===== src/rtl/uart_speed_receiver.sv =====
// Oversampled 8N1 UART receiver with a two-byte speed-frame depacketizer.
// Header byte {2'b11, hi bits} followed by the low byte rebuilds one speed value.
module uart_speed_receiver #(
    parameter int SYS_FREQ     = 10000000,
    parameter int BAUD_RATE    = 9600,
    parameter int SAMPLE       = 16,
    parameter int BAUD_DVSR    = SYS_FREQ / (SAMPLE * BAUD_RATE),
    parameter int DATA_SIZE    = 8,
    parameter int WIDTH_SPEED  = 14,
    parameter int TIMEOUT_BITS = 20
) (
    input  logic                   clk,
    input  logic                   reset_n,
    input  logic                   serial_data_in,
    output logic [DATA_SIZE-1:0]   rx_data,
    output logic                   rx_valid,
    output logic                   frame_error,
    output logic [WIDTH_SPEED-1:0] speed,
    output logic                   speed_valid,
    output logic                   sync_error
);
    localparam int DW       = $clog2(BAUD_DVSR + 1);
    localparam int TW       = $clog2(SAMPLE);
    localparam int BW       = $clog2(DATA_SIZE);
    localparam int HI_W     = WIDTH_SPEED - DATA_SIZE;
    localparam int TO_TICKS = TIMEOUT_BITS * SAMPLE;
    localparam int TOW      = $clog2(TO_TICKS + 1);

    typedef enum logic [2:0] {L_IDLE, L_START, L_DATA, L_STOP, L_BREAK} line_st_t;
    typedef enum logic {F_WAIT_HDR, F_WAIT_LO} frame_st_t;

    logic                 r_sync1, r_sync2;
    logic [DW-1:0]        r_baud_cnt;
    line_st_t             r_line_st;
    logic [TW-1:0]        r_tick_cnt;
    logic [BW-1:0]        r_bit_idx;
    logic [DATA_SIZE-1:0] r_shift;
    logic [DATA_SIZE-1:0] r_rx_data;
    logic                 r_rx_valid, r_frame_error;
    frame_st_t            r_frame_st;
    logic [HI_W-1:0]      r_hi;
    logic [TOW-1:0]       r_to_cnt;
    logic [WIDTH_SPEED-1:0] r_speed;
    logic                 r_speed_valid, r_sync_error;

    logic w_rx, w_tick, w_start, w_half, w_last;

    assign w_rx    = r_sync2;
    assign w_tick  = (r_baud_cnt == DW'(BAUD_DVSR - 1));
    assign w_start = (r_line_st == L_IDLE) && !w_rx;
    assign w_half  = (r_tick_cnt == TW'(SAMPLE / 2 - 1));
    assign w_last  = (r_tick_cnt == TW'(SAMPLE - 1));

    always_ff @(posedge clk or negedge reset_n) begin
        if (!reset_n) begin
            r_sync1 <= 1'b1;
            r_sync2 <= 1'b1;
        end else begin
            r_sync1 <= serial_data_in;
            r_sync2 <= r_sync1;
        end
    end

    // Restarting on the start edge keeps the mid-bit sample phase aligned to the character.
    always_ff @(posedge clk or negedge reset_n) begin
        if (!reset_n)                r_baud_cnt <= '0;
        else if (w_start || w_tick)  r_baud_cnt <= '0;
        else                         r_baud_cnt <= r_baud_cnt + 1'b1;
    end

    always_ff @(posedge clk or negedge reset_n) begin
        if (!reset_n) begin
            r_line_st     <= L_IDLE;
            r_tick_cnt    <= '0;
            r_bit_idx     <= '0;
            r_shift       <= '0;
            r_rx_data     <= '0;
            r_rx_valid    <= 1'b0;
            r_frame_error <= 1'b0;
        end else begin
            r_rx_valid    <= 1'b0;
            r_frame_error <= 1'b0;
            case (r_line_st)
                L_IDLE: if (!w_rx) begin
                    r_line_st  <= L_START;
                    r_tick_cnt <= '0;
                end
                L_START: if (w_tick) begin
                    if (w_half) begin
                        r_tick_cnt <= '0;
                        r_bit_idx  <= '0;
                        r_line_st  <= w_rx ? L_IDLE : L_DATA;
                    end else begin
                        r_tick_cnt <= r_tick_cnt + 1'b1;
                    end
                end
                L_DATA: if (w_tick) begin
                    if (w_last) begin
                        r_tick_cnt <= '0;
                        r_shift    <= {w_rx, r_shift[DATA_SIZE-1:1]};
                        if (r_bit_idx == BW'(DATA_SIZE - 1)) r_line_st <= L_STOP;
                        else                                 r_bit_idx <= r_bit_idx + 1'b1;
                    end else begin
                        r_tick_cnt <= r_tick_cnt + 1'b1;
                    end
                end
                L_STOP: if (w_tick) begin
                    if (w_last) begin
                        r_tick_cnt <= '0;
                        if (w_rx) begin
                            r_rx_data  <= r_shift;
                            r_rx_valid <= 1'b1;
                            r_line_st  <= L_IDLE;
                        end else begin
                            r_frame_error <= 1'b1;
                            r_line_st     <= L_BREAK;
                        end
                    end else begin
                        r_tick_cnt <= r_tick_cnt + 1'b1;
                    end
                end
                L_BREAK: if (w_rx) r_line_st <= L_IDLE;
                default: r_line_st <= L_IDLE;
            endcase
        end
    end

    // A byte arriving in the same clk as the timeout takes priority over the drop.
    always_ff @(posedge clk or negedge reset_n) begin
        if (!reset_n) begin
            r_frame_st    <= F_WAIT_HDR;
            r_hi          <= '0;
            r_to_cnt      <= '0;
            r_speed       <= '0;
            r_speed_valid <= 1'b0;
            r_sync_error  <= 1'b0;
        end else begin
            r_speed_valid <= 1'b0;
            r_sync_error  <= 1'b0;
            case (r_frame_st)
                F_WAIT_HDR: if (r_rx_valid && (r_rx_data[DATA_SIZE-1 -: 2] == 2'b11)) begin
                    r_hi       <= r_rx_data[HI_W-1:0];
                    r_to_cnt   <= '0;
                    r_frame_st <= F_WAIT_LO;
                end
                F_WAIT_LO: begin
                    if (r_rx_valid) begin
                        r_speed       <= {r_hi, r_rx_data};
                        r_speed_valid <= 1'b1;
                        r_frame_st    <= F_WAIT_HDR;
                    end else if (r_frame_error ||
                                 (w_tick && (r_to_cnt == TOW'(TO_TICKS - 1)))) begin
                        r_sync_error <= 1'b1;
                        r_frame_st   <= F_WAIT_HDR;
                    end else if (w_tick) begin
                        r_to_cnt <= r_to_cnt + 1'b1;
                    end
                end
                default: r_frame_st <= F_WAIT_HDR;
            endcase
        end
    end

    assign rx_data     = r_rx_data;
    assign rx_valid    = r_rx_valid;
    assign frame_error = r_frame_error;
    assign speed       = r_speed;
    assign speed_valid = r_speed_valid;
    assign sync_error  = r_sync_error;
endmodule


===== config.mk =====
export PLATFORM = ihp-sg13g2
export DESIGN_NAME = uart_speed_receiver
export DESIGN_NICKNAME = d
export VERILOG_FILES = /design/src/rtl/uart_speed_receiver.sv
export SDC_FILE = /design/constraint.sdc
export NUM_CORES = 1
export LEC_CHECK = 0
export ABC_AREA = 1
export BUFFER_PORTS_ARGS = -buffer_cell sg13g2_buf_2
export CAP_MARGIN = 20
export CORE_MARGIN = 20
export CORE_UTILIZATION = 60
export DETAILED_ROUTE_END_ITERATION = 6
export PLACE_DENSITY = 0.83
export SLEW_MARGIN = 20
export SYNTH_ARGS = -nofsm -noshare
export SYNTH_HDL_FRONTEND = slang
export SYNTH_SLANG_ARGS = --single-unit
export TNS_END_PERCENT = 20

===== constraint.sdc =====
create_clock -name clk -period 1.6 [get_ports clk]
set_input_delay 0.32 -clock clk [delete_from_list [all_inputs] [get_ports clk]]
set_output_delay 0.32 -clock clk [all_outputs]
set_load 0.01 [all_outputs]

Word-level counts from Yosys, hierarchy flattened
Cells that the tools add are included.

word-level totals
  register bits after elaboration = 69
  bits of input ports = 3
  output and inout port bits = 26
  word-level logic and storage cells = 111

operators by class
  add/sub/neg operators = 4
  equal/unequal tests = 25
  multiplexer cells = 47
  bitwise gates (word level) = 1
  reductions and logical operators = 18

operators by type and width
  operator                                                                  number
  3-bit two-way mux                                                         15
  9-bit two-way mux                                                         4
  2-bit inequality test (second input constant)                             13
  4-bit two-way mux                                                         5
  9-bit case mux with 2 select lines                                        1
  1-bit two-way mux                                                         16
  3-bit case mux with 5 select lines                                        1
  4-bit case mux with 3 select lines                                        1
  4-bit AND reduction                                                       3
  9-bit by 1-bit adder with 9-bit output (second input constant)            1
  9-bit == test (second input constant)                                     1
  9-bit AND reduction                                                       1
  7-bit by 1-bit adder with 7-bit output (second input constant)            1
  7-bit == test (second input constant)                                     1
  7-bit two-way mux                                                         1
  3-bit by 2-bit == test with 1-bit output (second input constant)          2
  3-bit == test (second input constant)                                     2
  3-bit case mux with 2 select lines                                        1
  6-bit AND reduction                                                       1
  4-bit by 1-bit adder with 4-bit output (second input constant)            1
  4-bit by 3-bit == test with 1-bit output (second input constant)          1
  4-bit == test (second input constant)                                     1
  2-bit by 1-bit inequality test with 1-bit output (second input constant)  2
  2-bit AND reduction                                                       2
  14 further kinds                                                          17

Logic depth before layout (Yosys ltp)
Gate-level depths: netlist of the first run.

  depth after elaboration = 6
  depth in mapped cells = 11
  gate-level depth less buffers = 10

Least setup slack after synthesis of the first run
Ideal clock, no wire load.

  kind = register -> register
  start = reg r_to_cnt[0]
  end = reg r_to_cnt[7]
  setup time = 117 ps
  arrival time = 940 ps
  data required time = 1483 ps
  slack = 543 ps
  stages on the path, launching flop included = 11
  clock period less this slack = 1057 ps
  cells stage by stage = dfrbpq_1 -> nand2_2 -> nor2b_2 -> nand3_1 -> nor2b_2 -> nand2_2 -> nand3_1 -> nand2_2 -> nand2_2 -> nand2_1 -> nand2_1

on the way
  cells in the longest elaborated chain, start to end = 5
  elaborated cells on any way between the ends = 10

RTL lines
  element                                                                           RTL line  source
  start: declaration                                                                42        logic [TOW-1:0] r_to_cnt;
  start signal: assignment                                                          156       r_to_cnt <= r_to_cnt + 1'b1;
  9-bit by 1-bit adder with 9-bit output / 9-bit == test (equally long branches)    156, 152
  9-bit two-way mux / 1-bit logical AND (equally long branches)                     155, 152
  9-bit two-way mux / 1-bit logical OR (equally long branches)                      151       end else if (r_frame_error ||
  9-bit two-way mux / 2-bit inequality test (equally long branches)                 --
  9-bit case mux with 2 select lines / 4-bit AND reduction (equally long branches)  --

Several ways; a longest one is shown, not always the timed one. The select of a mux whose other input is x is not followed.
A chain may end at the register's enable or synchronous reset.

Final worst setup path of the first run
  start = reg r_tick_cnt[0]
  end = reg r_rx_data[4] (netlist: rx_data[4])

on the way
  cells in the longest elaborated chain, start to end = 2

RTL lines
  element                        RTL line  source
  start: declaration             35        logic [TW-1:0] r_tick_cnt;
  start signal: assignment       94        r_tick_cnt <= r_tick_cnt + 1'b1;
  start signal: assignment       104       r_tick_cnt <= r_tick_cnt + 1'b1;
  start signal: assignment       119       r_tick_cnt <= r_tick_cnt + 1'b1;
  4-bit == test                  52        assign w_last = (r_tick_cnt == TW'(SAMPLE - 1));
  4-bit AND reduction (no line)  --
  end signal: assignment         111       r_rx_data <= r_shift;
  end: declaration               38        logic [DATA_SIZE-1:0] r_rx_data;

Every way passes these cells.

==> results of run 1 <==
==> cells in the mapped netlist <==
library cell	count	area (um^2)
nand2_1	71	515
dfrbpq_1	69	3380
inv_1	39	212
o21ai_1	37	336
nor2_1	29	210
nor3_1	16	145
a21oi_1	13	118
nand3_1	12	109
mux2_1	8	145
nand2_2	6	65.3
buf_1	3	21.8
buf_4	3	43.5
nand3b_1	3	38.1
a22oi_1	2	21.7
buf_2	2	18.1
nand2b_1	2	18.1
nand4_1	2	21.8
nor2b_2	2	25.4
a21oi_2	1	14.5
and3_1	1	12.7
buf_8	1	23.6
nor2_2	1	10.9
nor2b_1	1	9.07
nor3_2	1	16.3
nor4_1	1	10.9
or2_1	1	9.07
xnor2_1	1	14.5
==> state kept, by name, indices dropped and copies added, names as in the netlist <==
name	count
frame_error	1
r_baud_cnt	7
r_bit_idx	3
r_frame_st	1
r_hi	6
r_line_st	3
r_shift	8
r_sync1	1
r_sync2	1
r_tick_cnt	4
r_to_cnt	9
rx_data	8
rx_valid	1
speed	14
speed_valid	1
sync_error	1
==> power by group through the flow <==
stage          clock network, mW  registers (mW)  logic, mW
2_1_floorplan                  0            2.57      0.264
3_3_place_gp                   0            2.58      0.339
3_5_place_dp                   0            2.58      0.349
4_1_cts                     1.26            2.56      0.354
5_1_grt                     1.33            2.57      0.405
6_report                    1.24            2.56      0.351
==> cells by family after synthesis <==
kind of cell / count (synthesis)
buf+inv: 48
compound gates: 53
xor+xnor: 1
flops: 69
simple gates: 149
mux: 8
==> per-layer routing <==
layer   vias up  global-route usage [%]  part of all wire (%)
Metal5        -                       0                     0
Metal4        0                  0.0515                   2.9
Metal3       46                    10.7                    42
Metal2     1014                    17.2                    55
Metal1     1250                       -                     -
==> stage by stage <==
stage               hold slack (ns)  util, %  instance area [um^2]
finish                       0.0953     72.8                  6340
global route                 0.0672     72.8                  6340
CTS                          0.0793     72.8                  6340
detailed placement            0.186     67.6                  5890
global placement              0.186     67.6                  5890
floorplan                     0.184        -                  5570
==> area by class of cell <==
| class | instances | area (um^2) |
|---|---|---|
| Clock buffer | 17 | 392 |
| Fill cell | 373 | 2370 |
| Inverter | 39 | 212 |
| Sequential cell | 69 | 3380 |
| Timing Repair Buffer | 51 | 426 |
| Clock inverter | 11 | 59.9 |
| Multi-Input combinational cell | 211 | 1870 |
==> worst max-delay path by stage <==
stage	to	from	slack, ns	cells past startpoint
final	rx_data[4]$_DFFE_PN0P_	r_tick_cnt[0]$_DFFE_PN0P_	0.22	7
after floorplan	r_to_cnt[7]$_DFFE_PN0P_	r_to_cnt[0]$_DFFE_PN0P_	0.54	10
after global placement	rx_data[3]$_DFFE_PN0P_	r_baud_cnt[0]$_DFF_PN0_	0.31	7
after global routing	rx_data[3]$_DFFE_PN0P_	r_tick_cnt[0]$_DFFE_PN0P_	0.07	7
after CTS	rx_data[4]$_DFFE_PN0P_	r_tick_cnt[0]$_DFFE_PN0P_	0.21	7
after detailed placement	rx_data[4]$_DFFE_PN0P_	r_tick_cnt[0]$_DFFE_PN0P_	0.22	7
==> critical path: stages, from the launching register on <==
cell      delay, ns
dfrbpq_1       0.21
nand2_2        0.08
nor2_1         0.12
nand2_1        0.16
nor2_1         0.13
nand3_1        0.27
buf_2          0.19
o21ai_1        0.09
==> cell usage in the layout, fill, tap and decap left out <==
master / instances
a21oi_1: 13
a21oi_2: 1
a22oi_1: 2
and3_1: 1
buf_1: 20
buf_2: 31
buf_4: 1
buf_8: 16
dfrbpq_1: 69
inv_1: 50
mux2_1: 8
nand2_1: 71
nand2_2: 6
nand2b_1: 2
nand3_1: 12
nand3b_1: 3
nand4_1: 2
nor2_1: 29
nor2_2: 1
nor2b_1: 1
nor2b_2: 2
nor3_1: 16
nor3_2: 1
nor4_1: 1
o21ai_1: 37
or2_1: 1
xnor2_1: 1
==> impl_metrics.csv, run 1 <==
group,metric,value,unit
drt,drt_iter0_drc,219,
die,core_area,8710,um^2
clocking,cts_tree,"done",
timing,maxClockFrequency,0.724,GHz
synth,synth_xor_area_share,0.261,%
timing,skew,0.00398,ns
global_route,grt_overflow,0,
synth,synth_mux_area_share,2.61,%
outcome,status,"finished, violations left",
finish,final_cells,398,
synth,syn_nets,331,
setup_path,cp.required,1.80,ns
clocking,clk_pin_slew_worst_paths,0.03,ns
synth,synth_cells,328,
hold_path,hold_path_class,"in -> reg",
global_route,grtUsageTotal,6.78,%
finish,syn2layout_area_growth,13.9,%
outcome,violations,"max-fanout violations",
setup_path,reg2reg_slack,0.22,ns
hold_path,min_from,"serial_data_in",
die,fp.dieW,136,um
synth,netlist_area,5570,um^2
timing,fin_crit,1.38,ns
synth,ys_ff_latch,69,
setup_path,critPathKind,"reg -> reg",
setup_path,r2r_cells,7,
clocking,hold_buffers,0,
hold_path,min_to,"r_sync1$_DFF_PN1_",
timing,rsz0062_at_grt,"false",
drt,routed_wl,8220,um
die,fp.dieH,136,um
timing,fin_ws,0.219,ns
place,post-place-ws,0.220,ns
flow_run,maxCapViolations,0,
drt,metal2_length,4510,um
die,top_level_ports,29,
power_and_ir_drop,p_leak,188,nW
finish,nets,392,
power_and_ir_drop,total_power,4.15,mW
power_and_ir_drop,power.density,655,nW/um^2
timing,relSlewSlack,87.0,%
setup_path,arrival,1.58,ns
timing,worst_pin_slew,0.327,ns
synth,yosysWarnings,1,
timing,maxSlewViolCount,0,
power_and_ir_drop,intPower,3.40,mW
clocking,clkSinkCount,69,
clocking,ctsResizeCount,0,
place,place_congestion,0.461,
power_and_ir_drop,peakVddDrop,12.2,mV
clocking,numCtsBuffers,17,
global_route,grt_max_degree,17,
synth,synth_comb_area_leader,"simple AND/OR/NAND/NOR gates",
power_and_ir_drop,switchingPower,749,uW
clocking,cts_root_buf,"buf_4",
drt,drt.antenna.violating_nets,0,
hold_path,hold_path_depth,2,
power_and_ir_drop,switching_share,18.0,%
setup_path,crit_path_start_kind,"flop",
synth,ys_seq_area_share,60.7,%
drt,post-route-drc-count,0,
drt,firstDrtPassIters,4,
power_and_ir_drop,seqPwrFrac,61.7,%
die,die_area,18600,um^2
die,nWellTaps,0,
drt,detail_route.wl_per_cell,20.7,um
setup_path,rr_startpoint,"r_tick_cnt[0]$_DFFE_PN0P_",
drt,dr_wl_metal4,241,um
setup_path,path_max_fanout,8,
synth,synth-compound-area-share,8.80,%
die,initial_core_util,63.9,%
global_route,grt_pass1_vias,2427,
power_and_ir_drop,combinationalPowerShare,8.5,%
drt,vias,2310,
finish,layout-drive-gt1-share,14.8,%
drt,via_per_inst,5.80,
global_route,grt_pass1_wl,13900,um
synth,avgSynthCellArea,17.0,um^2
drt,wl_metal3,3470,um
clocking,htree_levels,4,
clocking,clk_latency,0.33,ns
timing,fin_tns_setup,0,ns
synth,synth-simple-area-share,21.9,%
place,hpwl,6160,um
clocking,clockBufferDepth,2,
place,io_buffers,28,
die,rows,24,
clocking,cts_setup_buffers,0,
setup_path,r2r-end,"rx_data[4]$_DFFE_PN0P_",
finish,antenna_cells,0,
timing,hold_viol_final,0,
global_route,antenna_found_initial,0,
power_and_ir_drop,p_clk_share,29.9,%
synth,synthDistinctLibCells,27,
setup_path,cp-end-kind,"flop",
timing,min_period_over_period,86.3,%
timing,finalSetupViolations,0,
timing,drv_fanout,1,
place,place_inst,370,
Power figures use the tool's default switching activity.
==> run 2, diff against run 1 <==
--- a/config.mk
+++ b/config.mk
@@ -6,7 +6,7 @@
 export NUM_CORES = 1
 export LEC_CHECK = 0
 export ABC_AREA = 1
-export BUFFER_PORTS_ARGS = -buffer_cell sg13g2_buf_2
+export BUFFER_PORTS_ARGS = -buffer_cell sg13g2_buf_4
 export CAP_MARGIN = 20
 export CORE_MARGIN = 20
 export CORE_UTILIZATION = 60
==> impl_metrics.csv, run 2 (synthesis gave the netlist of run 1 again) <==
group,metric,value,unit
setup_path,crit_path_start_kind,"flop",
die,die_area,18600,um^2
setup_path,cp.required,1.81,ns
setup_path,crit_slowest_cell,"dfrbpq_1",
setup_path,crit_buf_inv,1,
timing,holdWs,0.110,ns
timing,finalSetupViolations,0,
drt,firstDrtPassIters,4,
hold_path,hold_path_class,"in -> reg",
timing,fin_tns_setup,0,ns
finish,final_cell_mix,"nand2_1, dfrbpq_1, inv_1",
setup_path,cp_num_cells,11,
clocking,clk_latency,0.33,ns
clocking,clockBufferDepth,2,
clocking,htree_levels,4,
hold_path,hold_path_depth,2,
clocking,cts_setup_buffers,0,
timing,fin_crit,1.34,ns
setup_path,cp-end-kind,"flop",
setup_path,r2r_cells,11,
clocking,cts_tree,"done",
global_route,grtUsageTotal,6.80,%
setup_path,reg2reg_slack,0.26,ns
drt,top_layer_used,"Metal4",
timing,min_period_over_period,83.5,%
power_and_ir_drop,peakVddDrop,5.32,mV
power_and_ir_drop,power.density,638,nW/um^2
drt,routed_wl,8400,um
drt,vias,2332,
timing,maxClockFrequency,0.749,GHz
global_route,grt_pass1_wl,14000,um
setup_path,r2r-end,"r_to_cnt[5]$_DFFE_PN0P_",
timing,drv_fanout,1,
outcome,violations,"max-fanout violations",
timing,hold_viol_final,0,
die,fp.dieH,136,um
clocking,clk_pin_slew_worst_paths,0.03,ns
finish,syn2layout_area_growth,17.1,%
finish,nets,395,
timing,relSlewSlack,87.0,%
setup_path,path_cells,"nand2_2, nor2b_2, nand3_1, nor2b_2, nand2_2, nand3_1, nand2_2, nand2_2, buf_1, nand2_1, nand2_1",
place,hpwl,6180,um
drt,metal2_length,4720,um
finish,antenna_cells,0,
setup_path,critPathLaunch,"r_to_cnt[0]$_DFFE_PN0P_",
clocking,ctsResizeCount,0,
finish,largest_reg_flops,14,
drt,post-route-drc-count,0,
setup_path,cpLargestDelayFamily,"simple AND/OR/NAND/NOR gates",
timing,skew,0.00508,ns
die,initial_core_util,63.9,%
outcome,status,"finished, violations left",
clocking,clkSinkCount,69,
drt,drt.antenna.violating_nets,0,
place,place_congestion,0.464,
drt,dr_wl_metal4,163,um
finish,final_common_cell,"nand2_1",
drt,via_per_inst,5.82,
drt,detail_route.wl_per_cell,20.9,um
setup_path,cpMostUsedCell,"nand2_2",
flow_run,maxCapViolations,0,
setup_path,cpPeakStageDelay,0.21,ns
timing,rsz0062_at_grt,"false",
die,top_level_ports,29,
die,core_area,8710,um^2
setup_path,crit_end,"r_to_cnt[5]$_DFFE_PN0P_",
timing,maxSlewViolCount,0,
setup_path,critPathKind,"reg -> reg",
drt,wl_metal3,3520,um
finish,layout-drive-gt1-share,14.7,%
clocking,hold_buffers,0,
timing,worst_pin_slew,0.325,ns
global_route,grt_overflow,0,
global_route,grt_max_degree,17,
place,io_buffers,28,
die,nWellTaps,0,
clocking,numCtsBuffers,17,
die,fp.dieW,136,um
clocking,cts_root_buf,"buf_4",
power_and_ir_drop,p_leak,183,nW
setup_path,rr_startpoint,"r_to_cnt[0]$_DFFE_PN0P_",
global_route,antenna_found_initial,0,
die,rows,24,
global_route,grt_pass1_vias,2335,
setup_path,arrival,1.55,ns
setup_path,path_max_fanout,8,
drt,drt_iter0_drc,171,
[run 2: cell count changes in the layout (fill, tap and decap cells not counted)]
cell | previous run | this run
buf_4 | 1 | 30
buf_1 | 20 | 23
buf_2 | 31 | 2
[run 2: area by class of cell]
type | instances | area, um^2
clock inverter | 11 | 59.9
fill | 363 | 2190
clock buffer | 17 | 392
sequential | 69 | 3380
multi-input combinational | 211 | 1870
timing repair buffer | 54 | 606
inverter | 39 | 212
[run 2: per-layer routing]
| metal | vias up | GRT usage, % |
|---|---|---|
| Metal4 | 0 | 0 |
| Metal3 | 42 | 10.3 |
| Metal1 | 1259 | - |
| Metal2 | 1031 | 17.8 |
| Metal5 | - | 0 |
[run 2: metrics by stage]
step           setup slack [ns]  power [mW]  util [%]  area (um^2)  instances
3_5_place_dp              0.157        2.94      69.2         6030        369
3_3_place_gp              0.247        2.91      69.2         6030        369
4_1_cts                   0.142        4.18      74.4         6480        397
5_1_grt                  0.0653        4.31      74.8         6520        401
2_1_floorplan             0.543        2.83         -         5570        328
6_report                  0.264        4.16      74.8         6520        401
[run 2: power by group]
group          internal (mW)  switching, mW
sequential              2.51         0.0500
combinational          0.123          0.233
clock                  0.772          0.475
total                   3.40          0.758
[run 2: worst min-delay path by stage]
stage | to | slack [ns] | from
3_5_place_dp | r_sync2$_DFF_PN1_ | 0.19 | r_sync1$_DFF_PN1_
2_1_floorplan | r_sync2$_DFF_PN1_ | 0.18 | r_sync1$_DFF_PN1_
3_3_place_gp | r_sync2$_DFF_PN1_ | 0.18 | r_sync1$_DFF_PN1_
5_1_grt | r_sync1$_DFF_PN1_ | 0.08 | serial_data_in
4_1_cts | r_sync1$_DFF_PN1_ | 0.09 | serial_data_in
6_report | r_sync1$_DFF_PN1_ | 0.11 | serial_data_in
==> run 3, diff against run 2 <==
--- a/config.mk
+++ b/config.mk
@@ -9,9 +9,9 @@
 export BUFFER_PORTS_ARGS = -buffer_cell sg13g2_buf_4
 export CAP_MARGIN = 20
 export CORE_MARGIN = 20
-export CORE_UTILIZATION = 60
+export CORE_UTILIZATION = 58
 export DETAILED_ROUTE_END_ITERATION = 6
-export PLACE_DENSITY = 0.83
+export PLACE_DENSITY = 0.8
 export SLEW_MARGIN = 20
 export SYNTH_ARGS = -nofsm -noshare
 export SYNTH_HDL_FRONTEND = slang
==> constraint.sdc (replaced) <==
create_clock -name clk -period 1.4 [get_ports clk]
set_input_delay 0.28 -clock clk [delete_from_list [all_inputs] [get_ports clk]]
set_output_delay 0.28 -clock clk [all_outputs]
set_load 0.01 [all_outputs]
==> impl_metrics.csv, run 3 (synthesis gave the netlist of run 1 again) <==
group,metric,value,unit
outcome,status,"finished, violations left",
outcome,violations,"max-fanout violations",
clocking,clkSinkCount,69,
finish,nets,403,
timing,drv_fanout,1,
finish,stdcell_area,6580,um^2
clocking,ctsResizeCount,0,
setup_path,crit_path_start_kind,"flop",
global_route,grt_pass1_vias,2363,
setup_path,cpPeakStageDelay,0.21,ns
drt,detail_route.wl_per_cell,20.2,um
finish,num-fill-cells,407,
finish,final_cell_mix,"nand2_1, dfrbpq_1, inv_1",
timing,maxClockFrequency,0.807,GHz
global_route,grt_max_degree,17,
drt,via_per_inst,5.82,
setup_path,arrival,1.45,ns
timing,relSlewSlack,86.6,%
place,hpwl,6350,um
setup_path,cpMostUsedCell,"nand2_2",
setup_path,crit_slowest_cell,"dfrbpq_1",
die,core_area,9210,um^2
place,io_buffers,28,
timing,fin_tns_setup,0,ns
power_and_ir_drop,total_power,4.75,mW
drt,drt.antenna.violating_nets,0,
die,fp.dieW,138,um
drt,wl_metal3,3610,um
clocking,clk_latency,0.33,ns
finish,syn2layout_area_growth,18.1,%
timing,rsz0062_at_grt,"false",
finish,antenna_cells,0,
setup_path,path_max_fanout,7,
finish,largest_reg_flops,14,
clocking,hold_buffers,0,
setup_path,cp.required,1.61,ns
clocking,cts_setup_buffers,0,
die,top_level_ports,29,
die,die_area,19000,um^2
power_and_ir_drop,p_leak,208,nW
finish,fin_util,71.4,%
drt,drt_iter0_drc,139,
clocking,numCtsBuffers,17,
drt,metal2_length,4480,um
place,dpl_cell_area,6120,um^2
die,initial_core_util,60.5,%
setup_path,path_cells,"nand2_2, nor2b_2, nand3_1, nor2b_2, nand2_2, nand3_1, nand2_2, nand2_2, buf_1, nand2_1, nand2_1",
global_route,grt_pass1_wl,13800,um
clocking,cts_root_buf,"buf_4",
timing,maxSlewViolCount,0,
finish,layout-drive-gt1-share,14.4,%
power_and_ir_drop,power.density,722,nW/um^2
place,post-place-ws,0.195,ns
timing,fin_crit,1.24,ns
global_route,grt_overflow,0,
drt,vias,2379,
die,rows,25,
die,nWellTaps,0,
timing,skew,0.00303,ns
drt,dr_wl_metal4,188,um
global_route,grtUsageTotal,6.37,%
timing,finalSetupViolations,0,
timing,fin_ws,0.160,ns
drt,post-route-drc-count,0,
timing,hold_viol_final,0,
finish,final_common_cell,"nand2_1",
setup_path,critPathKind,"reg -> reg",
flow_run,maxCapViolations,0,
drt,firstDrtPassIters,4,
clocking,clk_pin_slew_worst_paths,0.03,ns
timing,min_period_over_period,88.6,%
clocking,clockBufferDepth,2,
drt,routed_wl,8280,um
power_and_ir_drop,peakVddDrop,6.34,mV
die,fp.dieH,138,um
clocking,cts_tree,"done",
timing,worst_pin_slew,0.335,ns
clocking,htree_levels,4,
setup_path,cp-end-kind,"flop",
global_route,antenna_found_initial,0,
place,place_congestion,0.515,
hold_path,hold_path_class,"in -> reg",
[run 3: cell count changes in the layout (fill, tap and decap cells not counted)]
cell and change:
buf_1 +8
[run 3: layout make-up]
class / instances / area, um^2 / area share [%]
flip-flops and latches: 69 / 3380 / 51.4
clock buffers: 17 / 392 / 5.96
inverters: 39 / 212 / 3.23
clock inverters: 11 / 59.9 / 0.911
multi-input cells: 211 / 1870 / 28.4
repair buffers: 62 / 664 / 10.1
[run 3: through the flow]
step / hold WS (ns) / instances
2_1_floorplan: 0.184 / 328
3_3_place_gp: 0.184 / 380
3_5_place_dp: 0.189 / 380
4_1_cts: 0.0565 / 408
5_1_grt: 0.0442 / 409
6_report: 0.0694 / 409
[run 3: per-layer routing]
layer	track usage, %	up-vias	share of wire, %
Metal2	16.2	1060	54
Metal1	-	1268	-
Metal3	10.0	51	44
Metal4	0.0488	0	2.3
Metal5	0	-	0
[run 3: final timing paths]
| kind | start | to | slack (ns) | cells after the start |
|---|---|---|---|---|
| setup / recovery | r_to_cnt[0]$_DFFE_PN0P_ | r_to_cnt[2]$_DFFE_PN0P_ | 0.16 | 11 |
| hold / removal | serial_data_in | r_sync1$_DFF_PN1_ | 0.07 | 2 |
| setup reg to reg | r_to_cnt[0]$_DFFE_PN0P_ | r_to_cnt[2]$_DFFE_PN0P_ | 0.16 | 11 |
| hold reg to reg | r_sync1$_DFF_PN1_ | r_sync2$_DFF_PN1_ | 0.20 | 0 |
| max in group asynchronous | reset_n | r_baud_cnt[5]$_DFF_PN0_ | 0.82 | 3 |
| min in group asynchronous | reset_n | rx_data[4]$_DFFE_PN0P_ | 0.14 | 1 |
[run 3: report_power, final]
group / internal [mW] / switching, mW
clock network: 0.883 / 0.530
registers: 2.87 / 0.0600
logic: 0.145 / 0.264
total: 3.89 / 0.854
[run 3: worst max-delay path, delay by kind of cell (launching register included)]
kind                   cells  cell delay [ns]
DFF                        1             0.21
and+or+nand+nor           10             0.79
buffers and inverters      1             0.11
